<file path="config.mk">
export PLATFORM = asap7
export DESIGN_NAME = redun_mont_seq_flat
export DESIGN_NICKNAME = d
export VERILOG_FILES = /design/src/rtl/redun_mont_pkg.sv /design/src/rtl/redun_mont_seq_if.sv /design/src/rtl/redun_collapse.sv /design/src/rtl/redun_mont_seq.sv /design/src/flat_wrapper.sv
export SDC_FILE = /design/constraint.sdc
export NUM_CORES = 1
export LEC_CHECK = 0
export BUFFER_PORTS_ARGS = -buffer_cell BUFx2_ASAP7_75t_R
export CORE_MARGIN = 1
export CORE_UTILIZATION = 52
export CORNER = WC
export DETAILED_ROUTE_END_ITERATION = 12
export PLACE_DENSITY = 0.87
export SYNTH_ARGS = -nofsm -noshare
export SYNTH_HDL_FRONTEND = slang
export SYNTH_SLANG_ARGS = --single-unit
</file>
<file path="constraint.sdc">
# times in ps, capacitances in fF
create_clock -name i_clk -period 810 [get_ports i_clk]
set_input_delay 162 -clock i_clk [delete_from_list [all_inputs] [get_ports i_clk]]
set_output_delay 162 -clock i_clk [all_outputs]
set_load 5 [all_outputs]
</file>
<file path="src/rtl/redun_mont_pkg.sv">
// Shared types and constants for the redun_mont squarer and its sequencer.
package redun_mont_pkg;

    localparam int NUM_WRDS    = 4;
    localparam int WRD_BITS    = 16;
    localparam int DAT_BITS    = NUM_WRDS * WRD_BITS;
    // Carry out of a single collapse step is at most 2.
    localparam int COLLAPSE_CW = 2;

    // Canonical field element.
    typedef logic [DAT_BITS-1:0] fe_t;

    // Redundant form: NUM_WRDS words of WRD_BITS+1 bits, word k weighted by 2^(k*WRD_BITS).
    typedef logic [NUM_WRDS-1:0][WRD_BITS:0] redun0_t;

    // One-hot sequencer states.
    typedef enum logic [4:0] {
        S_IDLE     = 5'b00001,
        S_LOAD     = 5'b00010,
        S_RUN      = 5'b00100,
        S_COLLAPSE = 5'b01000,
        S_DONE     = 5'b10000
    } seq_state_t;

    // Canonical to redundant: every word gets a zero spare bit.
    function automatic redun0_t to_redun(input fe_t x);
        redun0_t r;
        for (int k = 0; k < NUM_WRDS; k++) begin
            r[k] = {1'b0, x[k*WRD_BITS +: WRD_BITS]};
        end
        return r;
    endfunction

endpackage

</file>
<file path="src/rtl/redun_mont_seq_if.sv">
// Host-side start/result handshake of the redun_mont sequencer.
interface redun_mont_seq_if #(
    parameter int ITER_W = 64
);
    import redun_mont_pkg::*;

    fe_t                    i_x;
    logic [ITER_W-1:0]      i_iters;
    logic                   i_start_val;
    logic                   o_start_rdy;
    logic                   i_abort;
    fe_t                    o_res;
    logic [COLLAPSE_CW-1:0] o_res_ovf;
    logic                   o_res_val;
    logic                   i_res_rdy;

    // Sequencer view.
    modport slave (
        input  i_x, i_iters, i_start_val, i_abort, i_res_rdy,
        output o_start_rdy, o_res, o_res_ovf, o_res_val
    );

    // Host view.
    modport master (
        output i_x, i_iters, i_start_val, i_abort, i_res_rdy,
        input  o_start_rdy, o_res, o_res_ovf, o_res_val
    );

endinterface

</file>
<file path="src/rtl/redun_collapse.sv">
// Word-serial carry resolver: turns a redundant value into canonical binary
// plus a small overflow, one word per cycle starting from word 0.
module redun_collapse
    import redun_mont_pkg::*;
(
    input  logic                   i_clk,
    input  logic                   i_rst,
    input  logic                   i_flush,
    input  logic                   i_load,
    input  redun0_t                i_w,
    output fe_t                    o_res,
    output logic [COLLAPSE_CW-1:0] o_ovf,
    output logic                   o_last
);

    localparam int KW = (NUM_WRDS > 1) ? $clog2(NUM_WRDS) : 1;

    redun0_t                r_w;
    logic [KW-1:0]          r_k;
    logic                   r_busy;
    logic [COLLAPSE_CW-1:0] r_c;
    fe_t                    r_res;
    logic [COLLAPSE_CW-1:0] r_ovf;

    // A (WRD_BITS+1)-bit word plus a carry of at most 2 fits in WRD_BITS+2 bits.
    logic [WRD_BITS+1:0]    w_sum;

    assign w_sum  = {1'b0, r_w[r_k]} + {{WRD_BITS{1'b0}}, r_c};
    assign o_last = r_busy && (r_k == KW'(NUM_WRDS - 1));
    assign o_res  = r_res;
    assign o_ovf  = r_ovf;

    // Load a value, then resolve one word per cycle until the top word is done.
    always_ff @(posedge i_clk) begin
        if (i_rst) begin
            // NOTE: the result registers are reset too, so a job killed by reset can never leave a stale value on o_res.
            r_w    <= '0;
            r_k    <= '0;
            r_busy <= 1'b0;
            r_c    <= '0;
            r_res  <= '0;
            r_ovf  <= '0;
        end else if (i_flush) begin
            r_busy <= 1'b0;
        end else if (i_load) begin
            r_w    <= i_w;
            r_k    <= '0;
            r_busy <= 1'b1;
            r_c    <= '0;
            r_res  <= '0;
            r_ovf  <= '0;
        end else if (r_busy) begin
            // NOTE: non-blocking updates so w_sum is always formed from the pre-edge word index and carry.
            r_res[r_k*WRD_BITS +: WRD_BITS] <= w_sum[WRD_BITS-1:0];
            r_c                             <= w_sum[WRD_BITS +: COLLAPSE_CW];
            if (o_last) begin
                r_busy <= 1'b0;
                r_ovf  <= w_sum[WRD_BITS +: COLLAPSE_CW];
            end else begin
                r_k <= r_k + 1'b1;
            end
        end
    end

endmodule

</file>
<file path="src/rtl/redun_mont_seq.sv">
// Sequencer for the redun_mont repeated-squaring core: loads x, counts T
// squarings, collapses the final redundant result and hands it to the host.
module redun_mont_seq
    import redun_mont_pkg::*;
#(
    parameter int ITER_W = 64
) (
    input  logic              i_clk,
    input  logic              i_rst,
    redun_mont_seq_if.slave   host_if,
    output redun0_t           o_sq,
    output logic              o_sq_val,
    output logic              o_sq_rst,
    input  redun0_t           i_mul,
    input  logic              i_mul_val,
    output logic [ITER_W-1:0] o_iter_cnt,
    output logic              o_busy
);

    seq_state_t        r_state;
    logic [ITER_W-1:0] r_iters;
    logic [ITER_W-1:0] r_iter_cnt;
    redun0_t           r_sq;
    logic              r_sq_val;
    logic              r_sq_rst;
    logic              r_res_val;

    logic              w_abort;
    logic              w_final;
    logic              w_coll_load;
    redun0_t           w_coll_w;
    logic              w_coll_last;

    // Abort only matters once a job is in flight; it beats every other event.
    assign w_abort = host_if.i_abort && (r_state != S_IDLE);

    // The squarer pulse that completes the T-th squaring.
    assign w_final = (r_state == S_RUN) && i_mul_val && (r_iter_cnt != r_iters) &&
                     ((r_iter_cnt + ITER_W'(1)) == r_iters);

    // The collapser is fed either x directly (T==0) or the final squarer result.
    assign w_coll_load = ((r_state == S_IDLE) && host_if.i_start_val && (host_if.i_iters == '0)) ||
                         (w_final && !host_if.i_abort);
    assign w_coll_w    = (r_state == S_IDLE) ? to_redun(host_if.i_x) : i_mul;

    redun_collapse u_collapse (
        .i_clk   (i_clk),
        .i_rst   (i_rst),
        .i_flush (w_abort),
        .i_load  (w_coll_load),
        .i_w     (w_coll_w),
        .o_res   (host_if.o_res),
        .o_ovf   (host_if.o_res_ovf),
        .o_last  (w_coll_last)
    );

    assign o_sq                = r_sq;
    assign o_sq_val            = r_sq_val;
    assign o_sq_rst            = r_sq_rst;
    assign o_iter_cnt          = r_iter_cnt;
    assign o_busy              = (r_state != S_IDLE);
    assign host_if.o_start_rdy = (r_state == S_IDLE);
    assign host_if.o_res_val   = r_res_val;

    // Job FSM with registered squarer handshake, iteration counter and result valid.
    always_ff @(posedge i_clk) begin
        if (i_rst) begin
            r_state    <= S_IDLE;
            r_iters    <= '0;
            r_iter_cnt <= '0;
            r_sq       <= '0;
            r_sq_val   <= 1'b0;
            r_sq_rst   <= 1'b1;
            r_res_val  <= 1'b0;
        end else begin
            r_sq_val <= 1'b0;
            if (w_abort) begin
                r_state   <= S_IDLE;
                r_sq_rst  <= 1'b1;
                r_res_val <= 1'b0;
            end else begin
                case (r_state)
                    S_IDLE: begin
                        if (host_if.i_start_val) begin
                            r_iters    <= host_if.i_iters;
                            r_iter_cnt <= '0;
                            if (host_if.i_iters == '0) begin
                                r_state <= S_COLLAPSE;
                            end else begin
                                // Squarer operand and load pulse are valid during LOAD.
                                r_state  <= S_LOAD;
                                r_sq     <= to_redun(host_if.i_x);
                                r_sq_val <= 1'b1;
                                r_sq_rst <= 1'b0;
                            end
                        end
                    end
                    S_LOAD: begin
                        r_state <= S_RUN;
                    end
                    S_RUN: begin
                        if (i_mul_val && (r_iter_cnt != r_iters)) begin
                            r_iter_cnt <= r_iter_cnt + ITER_W'(1);
                            if (w_final) begin
                                r_state  <= S_COLLAPSE;
                                r_sq_rst <= 1'b1;
                            end
                        end
                    end
                    S_COLLAPSE: begin
                        if (w_coll_last) begin
                            r_state   <= S_DONE;
                            r_res_val <= 1'b1;
                        end
                    end
                    S_DONE: begin
                        if (host_if.i_res_rdy) begin
                            r_state   <= S_IDLE;
                            r_res_val <= 1'b0;
                        end
                    end
                    default: begin
                        r_state   <= S_IDLE;
                        r_sq_rst  <= 1'b1;
                        r_res_val <= 1'b0;
                    end
                endcase
            end
        end
    end

endmodule

</file>
<file path="src/flat_wrapper.sv">
// flat-port wrapper written by rule: the top's interface ports become plain ports
module redun_mont_seq_flat import redun_mont_pkg::*;
#(
    parameter int ITER_W = 64
)
  (i_clk, i_rst, o_sq, o_sq_val, o_sq_rst, i_mul, i_mul_val, o_iter_cnt, o_busy, host_if_i_x, host_if_i_iters, host_if_i_start_val, host_if_i_abort, host_if_i_res_rdy, host_if_o_start_rdy, host_if_o_res, host_if_o_res_ovf, host_if_o_res_val);
  redun_mont_seq_if #(.ITER_W(ITER_W)) host_if_i ();
  input  logic i_clk;
  input  logic i_rst;
  output redun0_t o_sq;
  output logic o_sq_val;
  output logic o_sq_rst;
  input  redun0_t i_mul;
  input  logic i_mul_val;
  output logic [ITER_W-1:0] o_iter_cnt;
  output logic o_busy;
  input wire logic [$bits(host_if_i.i_x)-1:0] host_if_i_x;
  input wire logic [$bits(host_if_i.i_iters)-1:0] host_if_i_iters;
  input wire logic [$bits(host_if_i.i_start_val)-1:0] host_if_i_start_val;
  input wire logic [$bits(host_if_i.i_abort)-1:0] host_if_i_abort;
  input wire logic [$bits(host_if_i.i_res_rdy)-1:0] host_if_i_res_rdy;
  output wire logic [$bits(host_if_i.o_start_rdy)-1:0] host_if_o_start_rdy;
  output wire logic [$bits(host_if_i.o_res)-1:0] host_if_o_res;
  output wire logic [$bits(host_if_i.o_res_ovf)-1:0] host_if_o_res_ovf;
  output wire logic [$bits(host_if_i.o_res_val)-1:0] host_if_o_res_val;
  assign host_if_i.i_x = host_if_i_x;
  assign host_if_i.i_iters = host_if_i_iters;
  assign host_if_i.i_start_val = host_if_i_start_val;
  assign host_if_i.i_abort = host_if_i_abort;
  assign host_if_i.i_res_rdy = host_if_i_res_rdy;
  assign host_if_o_start_rdy = host_if_i.o_start_rdy;
  assign host_if_o_res = host_if_i.o_res;
  assign host_if_o_res_ovf = host_if_i.o_res_ovf;
  assign host_if_o_res_val = host_if_i.o_res_val;
  redun_mont_seq #(.ITER_W(ITER_W)) u_core (.i_clk(i_clk), .i_rst(i_rst), .host_if(host_if_i), .o_sq(o_sq), .o_sq_val(o_sq_val), .o_sq_rst(o_sq_rst), .i_mul(i_mul), .i_mul_val(i_mul_val), .o_iter_cnt(o_iter_cnt), .o_busy(o_busy));
endmodule
</file>
# Yosys cells after proc, flatten, opt, wreduce, memory -nomap -nowiden

Cells that the tools add are included.

Register bits after elaboration: 339
Input bits: 202
Word-level logic and storage cells: 113

Shift operators: 2
Bitwise operators: 6
Reductions and logical operators: 29
Equal/unequal tests: 16
Add/subtract/negate cells: 4
Order comparisons: 1
Multiplexer cells: 36

Operator list:

| cell                       | count |
|---|---|
| $mux W64                   | 4 |
| $pmux W64 S2               | 1 |
| $mux W68                   | 1 |
| $add A64 B1 Y64 const B    | 1 |
| $bwmux W64                 | 1 |
| $eq A64 B64 Y1             | 1 |
| $logic_not A64 Y1          | 1 |
| $ne A64 B64 Y1             | 1 |
| $shift A16 B34 Y64 const A | 1 |
| $shiftx A16 B34 Y64        | 1 |
| $bmux W17 S2               | 1 |
| $neg A6 Y34                | 1 |
| $mux W5                    | 5 |
| $pmux W5 S5                | 1 |
| $add A17 B2 Y18            | 1 |
| $mux W17                   | 1 |
| $mux W2                    | 8 |
| $ne A2 B2 Y1 const B       | 6 |
| $reduce_and A3 Y1          | 4 |
| $mux W1                    | 10 |
| $reduce_and A5 Y1          | 2 |
| $logic_and A1 B1 Y1        | 9 |
| $reduce_and A4 Y1          | 2 |
| $not A1 Y1                 | 6 |
| other kinds (19)           | 24 |

# Logic depth before layout (Yosys ltp)

Gate-level depths: netlist of the first run.

Word-level depth: 8
Gate-level depth with buffers: 17
Gate-level depth less buffers: 14

# Hierarchy

Synthesis of the first run repeated with hierarchy kept, for this count alone.

Cell total of the unflattened synthesis: 2496
Area total of the unflattened synthesis: 300.873 um^2

By module, submodules not included:

| module         | seq. area each (um^2) | area an instance (um^2) | cells an instance | times used |
|---|---|---|---|---|
| redun_mont_seq | 58.320                | 199.673                 | 1705              | 1 |
| redun_collapse | 40.532                | 101.200                 | 791               | 1 |

# Worst setup path before layout of the first run

OpenSTA, ideal clock, no wires.

Kind: reg-to-reg
From: register u_core.u_collapse.r_k[0]
To: register u_core.u_collapse.r_res[15], in the netlist u_core.u_collapse.o_res[15]
Arrival time: 842.5 ps
Path buffers: 5
Path slack: -60.1 ps
Setup time: 27.6 ps
Stages on the path, launching flop included: 17
Data required time: 782.4 ps
Clock period less this slack: 870.1 ps
Cell sequence: DFFHQNx1 -> BUFx2 -> BUFx2 -> BUFx2 -> BUFx2 -> NAND2x1 -> OA211x2 -> AO21x1 -> FAx1 -> AOI221x1 -> AND5x1 -> AND4x1 -> AND3x1 -> XNOR2x2 -> NOR2x1 -> AO32x1 -> BUFx2

Longest elaborated chain between the ends: 7
Elaborated cells on any way between the ends: 9

Ends and longest elaborated chain:

| element                         | RTL line             | RTL |
|---|---|---|
| from (decl)                     | redun_collapse.sv:19 | `logic [KW-1:0] r_k;` |
| from (signal assigned)          | redun_collapse.sv:60 | `r_k <= r_k + 1'b1;` |
| $bmux W17 S2                    | redun_collapse.sv:28 | `assign w_sum = {1'b0, r_w[r_k]} + {{WRD_BITS{1'b0}}, r_c};` |
| $mux W17 (not written as such)  | redun_collapse.sv:28 |  |
| $add A17 B2 Y18                 | redun_collapse.sv:28 |  |
| $shiftx A16 B34 Y64             | redun_collapse.sv:54 | `r_res[r_k*WRD_BITS +: WRD_BITS] <= w_sum[WRD_BITS-1:0];` |
| $bwmux W64 *                    | redun_collapse.sv:54 |  |
| $mux W64 *                      | redun_collapse.sv:52 | `end else if (r_busy) begin` |
| $mux W64 *                      | redun_collapse.sv:45 | `end else if (i_load) begin` |
| to (signal, indexed assignment) | redun_collapse.sv:54 |  |
| to (decl)                       | redun_collapse.sv:22 | `fe_t r_res;` |

Mark *: on every way between the ends. The rest lies on a longest branch, timed or not. The select of a mux whose other input is x is not followed.
A chain may end at the register's enable or synchronous reset.

# Worst setup path in the final report of the first run

From: register u_core.r_iter_cnt[9], in the netlist u_core.o_iter_cnt[9]
To: register u_core.u_collapse.r_res[17], in the netlist u_core.u_collapse.o_res[17]

Longest elaborated chain between the ends: 7
Elaborated cells on any way between the ends: 10

Ends and longest elaborated chain:

| element                                                      | RTL line                                   | RTL |
|---|---|---|
| from (decl)                                                  | redun_mont_seq.sv:22                       | `logic [ITER_W-1:0] r_iter_cnt;` |
| from (signal assigned)                                       | redun_mont_seq.sv:103                      | `r_iter_cnt <= r_iter_cnt + ITER_W'(1);` |
| $add A64 B1 Y64 / $ne A64 B64 Y1 (equally long branches)     | redun_mont_seq.sv:39, redun_mont_seq.sv:38 |  |
| $eq A64 B64 Y1 / $logic_and A1 B1 Y1 (equally long branches) | redun_mont_seq.sv:39, redun_mont_seq.sv:38 |  |
| $logic_and A1 B1 Y1 *                                        | redun_mont_seq.sv:38                       | `assign w_final = (r_state == S_RUN) && i_mul_val && (r_iter_cnt != r_iters) &&` |
| $logic_and A1 B1 Y1 *                                        | redun_mont_seq.sv:43                       | `(w_final && !host_if.i_abort);` |
| $logic_or A1 B1 Y1 *                                         | redun_mont_seq.sv:42                       | `assign w_coll_load = ((r_state == S_IDLE) && host_if.i_start_val && (host_if.i_iters == '0)) \|\|` |
| $reduce_bool A2 Y1 (no line)                                 | -                                          |  |
| $reduce_and A2 Y1 (no line)                                  | -                                          |  |

Mark *: on every way between the ends. The rest lies on a longest branch, timed or not.

==> impl_metrics.json, run 1 <==
{
  "post-route-drc-count": 0,
  "status": "complete, but fails checks",
  "clock_tree.buffer_depth": 3,
  "synth-adder-area-share_pct": 0.113,
  "drt-vias-per-instance": 8.10,
  "synthesized_area_fraction_occupied_by_and_or_nand_nor_cells_pct": 25.8,
  "crit_required_ps": 913,
  "detailed_router_s_first_iteration_violation_count": 568,
  "grt_overflow_total": 0,
  "initial_utilization_pct": 52.4,
  "cts_root_buf": "BUFx8_ASAP7_75t_R",
  "nNetsFinal": 2996,
  "critical_path.top_delay_family": "simple AND/OR/NAND/NOR gates",
  "die_y_um": 25.9,
  "postSynth.topFlopCell": "DFFHQNx1_ASAP7_75t_R",
  "post_synth_xor_area_fraction_pct": 7.30,
  "ctsHoldBuffers": 0,
  "min_path_type": "reg2reg",
  "ys_ff_latch": 339,
  "clkSlewWorstSetupHoldPaths_ps": 24,
  "rel_slew_slack_pct": 14.3,
  "grt_max_degree": 88,
  "max_stage_delay_ps": 97,
  "maxCapViolations": 0,
  "ir_worst_vdd_mv": 1.64,
  "floorplan.die_area_sq_um": 670,
  "drt-total-wl_mm": 8.17,
  "crit_path_start_kind": "register",
  "post-route-period-util_pct": 104,
  "setup-violations-final": 130,
  "placed_cell_area_sq_um": 322,
  "power_per_unit_of_standard_cell_area_nw_per_um2": 3500,
  "netSwitchingFraction_pct": 30.8,
  "synth_top_area_share_pct": 33.3,
  "post_drt_wl_per_cell_um": 2.74,
  "slew_of_the_pin_with_the_lowest_slew_margin_ps": 274,
  "yosysWarnings": 1,
  "ant_nets": 0,
  "cts_tree": "built",
  "critical_path.slowest_cell": "OR5x1_ASAP7_75t_R",
  "gr-usage-all-layers_pct": 13.8,
  "worst_skew_pair.late_latency_ps": 132,
  "layout_area_growth_over_synthesis_pct": 13.5,
  "totalPowerFinal_mw": 1.18,
  "cp-end-kind": "register",
  "failed_checks": "setup timing",
  "count_of_distinct_cell_types_in_the_synthesized_netlist": 44,
  "drtPass1Iterations": 4,
  "fp.dieW_um": 25.9,
  "first_global_vias": 21600,
  "pin_count": 405,
  "buffer_ports.inserted": 400,
  "cellLeakagePower_nw": 4850,
  "cp_num_buf_inv": 3,
  "post-place-ws_ps": -34.1,
  "grt_pass1_wl_mm": 11.9,
  "period_minus_slack_ps": 845,
  "final.setup.worst_slack_ps": -35.1,
  "core_area_sq_um": 566,
  "ant_diodes": 0,
  "synth_comb_area_leader": "simple AND/OR/NAND/NOR gates",
  "cellInternalPower_uw": 809,
  "row_count": 88,
  "synth-seq-area-share_pct": 33.3,
  "clock_sinks": 339,
  "average_size_of_a_mapped_cell_sq_um": 0.120,
  "path_cells": "BUFx3 > OR4x1 > OR5x1 > OR4x1 > NOR2x1 > XNOR2x2 > OA211x2 > AND4x1 > AO32x2 > BUFx3 > OAI22x1 > BUFx6f > AO32x1",
  "finalWeightedCongestion": 0.689,
  "postSynthCellCount": 2466,
  "synthesis.area_sq_um": 297,
  "arrival_ps": 948,
  "fin_worst_skew_ps": 14.5,
  "netlist_top_cells_area": "DFFHQNx1_ASAP7_75t_R 33%, BUFx2_ASAP7_75t_R 7.7%, OA211x2_ASAP7_75t_R 7.4%",
  "comb_power_share_pct": 33.1,
  "tritoncts.num_buffers": 20,
  "yosysTopAreaCell": "DFFHQNx1_ASAP7_75t_R",
  "register_share_of_total_power_pct": 39.5,
  "share_of_layout_cells_above_drive_strength_1_pct": 48.6,
  "report.final.slew_viol_count": 0,
  "achievable-frequency_mhz": 1180,
  "total_instance_count_after_detailed_placement": 2904,
  "post-dp-hpwl_mm": 6.30,
  "fin_area_sq_um": 337,
  "critical_setup_path_kind": "reg2reg",
  "crit_fanout": 6,
  "synth_compound_gate_area_share_pct": 21.1,
  "via_count": 24200,
  "cts_h_tree_depth": 1,
  "async_reset_ff_share_pct": 0,
  "switchingPower_uw": 362,
  "hold_violations": 0,
  "grt_setup_unrepaired": "yes",
  "layoutNonFillerInstCount": 2983,
  "clock_power_share_pct": 27.4
}
[worst register-to-register path, stage by stage, from the launching register on]
cell,delay (ps)
DFFHQNx1_ASAP7_75t_R,87
BUFx3_ASAP7_75t_R,38
OR4x1_ASAP7_75t_R,70
OR5x1_ASAP7_75t_R,97
OR4x1_ASAP7_75t_R,92
NOR2x1_ASAP7_75t_R,35
XNOR2x2_ASAP7_75t_R,61
OA211x2_ASAP7_75t_R,55
AND4x1_ASAP7_75t_R,32
AO32x2_ASAP7_75t_R,78
BUFx3_ASAP7_75t_R,46
OAI22x1_ASAP7_75t_R,46
BUFx6f_ASAP7_75t_R,44
AO32x1_ASAP7_75t_R,37
[power by group through the flow]
stage          clock network, mW  logic, mW  registers (mW)
6_report                   0.322      0.390           0.464
5_1_grt                    0.333      0.399           0.466
4_1_cts                    0.322      0.382           0.464
3_5_place_dp                   0      0.380           0.477
3_3_place_gp                   0      0.377           0.477
2_1_floorplan                  0      0.335           0.475
[cells in the mapped netlist (2+ instances only)]
| master | count |
|---|---|
| NAND3x1_ASAP7_75t_R | 3 |
| BUFx4f_ASAP7_75t_R | 2 |
| AOI211x1_ASAP7_75t_R | 5 |
| AND2x2_ASAP7_75t_R | 197 |
| NAND2x1_ASAP7_75t_R | 145 |
| OA211x2_ASAP7_75t_R | 189 |
| XNOR2x2_ASAP7_75t_R | 55 |
| OAI22x1_ASAP7_75t_R | 11 |
| AO211x2_ASAP7_75t_R | 4 |
| BUFx2_ASAP7_75t_R | 313 |
| OAI21x1_ASAP7_75t_R | 41 |
| OR5x1_ASAP7_75t_R | 29 |
| AO21x1_ASAP7_75t_R | 206 |
| BUFx6f_ASAP7_75t_R | 11 |
| NOR3x1_ASAP7_75t_R | 19 |
| AND4x1_ASAP7_75t_R | 24 |
| AO22x1_ASAP7_75t_R | 4 |
| AO32x1_ASAP7_75t_R | 16 |
| OR4x1_ASAP7_75t_R | 78 |
| XOR2x2_ASAP7_75t_R | 79 |
| DFFHQNx1_ASAP7_75t_R | 339 |
| AND5x1_ASAP7_75t_R | 17 |
| AND3x1_ASAP7_75t_R | 58 |
| BUFx3_ASAP7_75t_R | 12 |
| AOI21x1_ASAP7_75t_R | 7 |
| NOR2x1_ASAP7_75t_R | 123 |
| INVx1_ASAP7_75t_R | 245 |
| OR2x2_ASAP7_75t_R | 53 |
| OA21x2_ASAP7_75t_R | 93 |
| AOI221x1_ASAP7_75t_R | 3 |
| OR3x1_ASAP7_75t_R | 72 |
[sequential cells by signal (all words and copies together) (netlist names)]
name and flops:
u_core.u_collapse.r_w 68, u_core.o_iter_cnt 64, u_core.o_sq 64, u_core.r_iters 64, u_core.u_collapse.o_res 64, u_core.r_state 5
u_core.u_collapse.o_ovf 2, u_core.u_collapse.r_c 2, u_core.u_collapse.r_k 2, u_core.host_if.o_res_val 1, u_core.o_sq_rst 1, u_core.o_sq_val 1
u_core.u_collapse.r_busy 1
[metal layers]
| layer | GRT usage (%) | wire length [um] |
|---|---|---|
| M7 | 0 | 1 |
| M6 | 0 | 3 |
| M5 | 4.77 | 479 |
| M4 | 4.01 | 1130 |
| M3 | 28.3 | 3900 |
| M2 | 30.4 | 2650 |
[path summary, 6_finish.rpt]
kind                            slack (ps)                       start                           to  cells after the start
worst max-delay path                   -35        u_core.o_iter_cnt[9]  u_core.u_collapse.o_res[17]                     13
worst min-delay path                    79  u_core.u_collapse.o_res[8]   u_core.u_collapse.o_res[8]                      1
worst max register to register         -35        u_core.o_iter_cnt[9]  u_core.u_collapse.o_res[17]                     13
worst min register to register          79  u_core.u_collapse.o_res[8]   u_core.u_collapse.o_res[8]                      1
[cells by family after synthesis]
group	Yosys count
AND/OR/NAND/NOR	820
XOR/XNOR	135
buffers and inverters	584
flip-flops	339
adder cells (fa/ha/maj)	2
other	1
AO/OA/AOI/OAI	585
[per-stage QoR]
step,TNS [ps],utilization (%),hold slack (ps)
CTS,-612,59.1,76.8
finish,-2220,59.5,78.7
detailed placement,-2330,56.8,78.4
floorplan,-1351,-,73.4
global route,-3851,59.5,73.9
global placement,-1395,56.8,78.5
[what timing repair did]
| action | 4_1_cts | 5_1_grt |
|---|---|---|
| endpoints found under the setup margin | 115 | 133 |
| pin swaps | 29 | 17 |
| gates cloned | 3 | 5 |
| endpoints found under the hold margin | 0 | 0 |
| setup buffers | 24 | 11 |
| gates resized for setup | 25 | 19 |
[cell type report]
type	count	area [sq um]
repair buffers	639	50.1
inverters	245	10.8
tie cells	4	0.175
well taps	176	5.13
flip-flops and latches	339	98.9
multi-input cells	1544	162
clock buffers	28	8.44
clock inverters	8	0.933
fillers	2587	229
[layout by cell type (no fill, tap or decap), drive strengths merged, types with 72 or more instances in the layout]
cell and instances:
OR4 78, AND2 197, BUF 667, NAND2 145
INV 252, AO21 206, OA21 93, NOR2 126
OR3 72, DFFHQN 339, XOR2 79, OA211 189
(Power assumes the default switching activity.)
==> run 2: changes to the inputs <==
PLACE_DENSITY = 0.88   (was 0.87)
==> run 2 against run 1 <==
  * The flow still finishes with violations (setup timing)
  * Clock power shrank 7.1%
  * Sequential share of layout area grew 0.56 points
  * Global-route usage shrank 0.17 points
  * Critical path type unchanged
  * Critical endpoint is now u_core.u_collapse.o_res[19]
  * Largest cell class unchanged
==> impl_metrics.json, run 2 (synthesis results as in run 1) <==
{
  "status": "complete, but fails checks",
  "failed_checks": "setup timing",
  "worst_skew_pair.late_latency_ps": 137,
  "achievable-frequency_mhz": 1200,
  "netSwitchingFraction_pct": 31.5,
  "clkSlewWorstSetupHoldPaths_ps": 25,
  "cts_tree": "built",
  "min_path_type": "in2reg",
  "row_count": 88,
  "top_register": "u_core.u_collapse.r_w",
  "critical_path.slowest_cell": "DFFHQNx1_ASAP7_75t_R",
  "maxCapViolations": 0,
  "layout_area_growth_over_synthesis_pct": 11.3,
  "crit_required_ps": 929,
  "totalPowerFinal_mw": 1.15,
  "hold_violations": 0,
  "fin_worst_skew_ps": 16.1,
  "cellInternalPower_uw": 783,
  "switchingPower_uw": 362,
  "floorplan.die_area_sq_um": 670,
  "post-dp-hpwl_mm": 6.20,
  "finalHoldWorstSlack_ps": 75.8,
  "ant_diodes": 0,
  "gr-usage-all-layers_pct": 13.7,
  "slew_of_the_pin_with_the_lowest_slew_margin_ps": 284,
  "most_common_cell_after_layout_fill_and_taps_aside": "BUFx2_ASAP7_75t_R",
  "finalWeightedCongestion": 0.672,
  "die_y_um": 25.9,
  "pin_count": 405,
  "grt_overflow_total": 0,
  "arrival_ps": 953,
  "ir_worst_vdd_mv": 1.65,
  "first_global_vias": 21600,
  "detailed_router_s_first_iteration_violation_count": 539,
  "clock_sinks": 339,
  "critical_path.top_delay_family": "simple AND/OR/NAND/NOR gates",
  "fillCellCount": 2564,
  "drt-vias-per-instance": 8.14,
  "max_stage_delay_ps": 102,
  "cp_num_buf_inv": 3,
  "post-route-period-util_pct": 103,
  "grt_pass1_wl_mm": 11.7,
  "via_count": 23900,
  "critical_setup_path_kind": "reg2reg",
  "crit_path_start_kind": "register",
  "grt_max_degree": 115,
  "post-route-util_pct": 58.4,
  "drt-total-wl_mm": 8.00,
  "grt_setup_unrepaired": "yes",
  "register_share_of_total_power_pct": 40.4,
  "setup-violations-final": 118,
  "cts_h_tree_depth": 1,
  "cp-end-kind": "register",
  "post_drt_wl_per_cell_um": 2.73,
  "report.final.slew_viol_count": 0,
  "ctsHoldBuffers": 0,
  "largest_reg_flops": 68,
  "mostFrequentLayoutCells": "555 x BUFx2_ASAP7_75t_R, 338 x DFFHQNx1_ASAP7_75t_R, 242 x INVx1_ASAP7_75t_R",
  "crit_fanout": 16,
  "ant_nets": 0,
  "rel_slew_slack_pct": 11.1,
  "share_of_layout_cells_above_drive_strength_1_pct": 47.6,
  "post-route-drc-count": 0,
  "clock_power_share_pct": 26.0,
  "fp.dieW_um": 25.9,
  "clock_tree.buffer_depth": 3,
  "comb_power_share_pct": 33.6,
  "tritoncts.num_buffers": 20,
  "core_area_sq_um": 566,
  "nNetsFinal": 2944,
  "final.setup.worst_slack_ps": -23.5,
  "cts_root_buf": "BUFx8_ASAP7_75t_R",
  "initial_utilization_pct": 52.4,
  "power_per_unit_of_standard_cell_area_nw_per_um2": 3480,
  "path_cells": "OR4x1 > OR3x1 > OR3x1 > OR4x1 > BUFx3 > NAND3x1 > AND3x1 > AND4x1 > AO32x2 > BUFx12f > BUFx2 > NOR3x1 > AO32x1",
  "drtPass1Iterations": 4,
  "buffer_ports.inserted": 400,
  "period_minus_slack_ps": 833,
  "cellLeakagePower_nw": 4640
}
-- run 2: through the flow --
step	cells	area (sq um)	worst slack, ps	setup TNS, ps
after floorplan	2469	298	-17.2	-1351
after global placement	2874	319	-13.8	-95.3
after detailed placement	2874	319	-25.6	-452
after CTS	2916	329	-1.10	-2.90
after global routing	2931	330	-20.3	-1302
final	2931	330	-23.5	-1535
-- run 2: path summary, 6_finish.rpt --
path	endpoint	from	slack (ps)	depth (start not counted)
hold reg to reg	u_core.u_collapse.o_res[5]	u_core.u_collapse.o_res[5]	81	1
setup reg to reg	u_core.u_collapse.o_res[19]	u_core.o_iter_cnt[5]	-23	13
setup / recovery	u_core.u_collapse.o_res[19]	u_core.o_iter_cnt[5]	-23	13
hold / removal	u_core.r_iters[14]	host_if_i_iters[14]	76	2
-- run 2: what timing repair did --
item | CTS | global route
gates cloned | 1 | 2
endpoints found under the setup margin | 81 | 116
setup buffers | 5 | 13
pin swaps | 5 | 15
gates resized for setup | 4 | 11
-- run 2: power groups by stage --
stage	Clock [mW]	Combinational, mW	Sequential (mW)
final	0.299	0.387	0.464
after global placement	0	0.376	0.477
after CTS	0.298	0.381	0.464
after global routing	0.310	0.397	0.465
after floorplan	0	0.335	0.475
after detailed placement	0	0.378	0.477
-- run 2: final cells by class --
| cell class | instances | area (sq um) | area share (%) |
|---|---|---|---|
| clock buffer | 30 | 7.51 | 2.27 |
| clock inverter | 6 | 1.05 | 0.318 |
| inverter | 245 | 10.8 | 3.27 |
| multi-input combinational | 1544 | 162 | 49.0 |
| sequential | 339 | 98.9 | 29.9 |
| tap | 176 | 5.13 | 1.55 |
| tie | 4 | 0.175 | 0.0530 |
| timing repair buffer | 587 | 45.0 | 13.6 |
-- run 2: layer usage --
metal | up-vias | global-route usage [%] | routed length (um)
M1 | 8711 | - | -
M2 | 12400 | 29.7 | 2500
M3 | 2279 | 28.0 | 3850
M4 | 416 | 3.89 | 1150
M5 | 14 | 4.94 | 478
M6 | 2 | 0.158 | 18
M7 | - | 0.0167 | 1
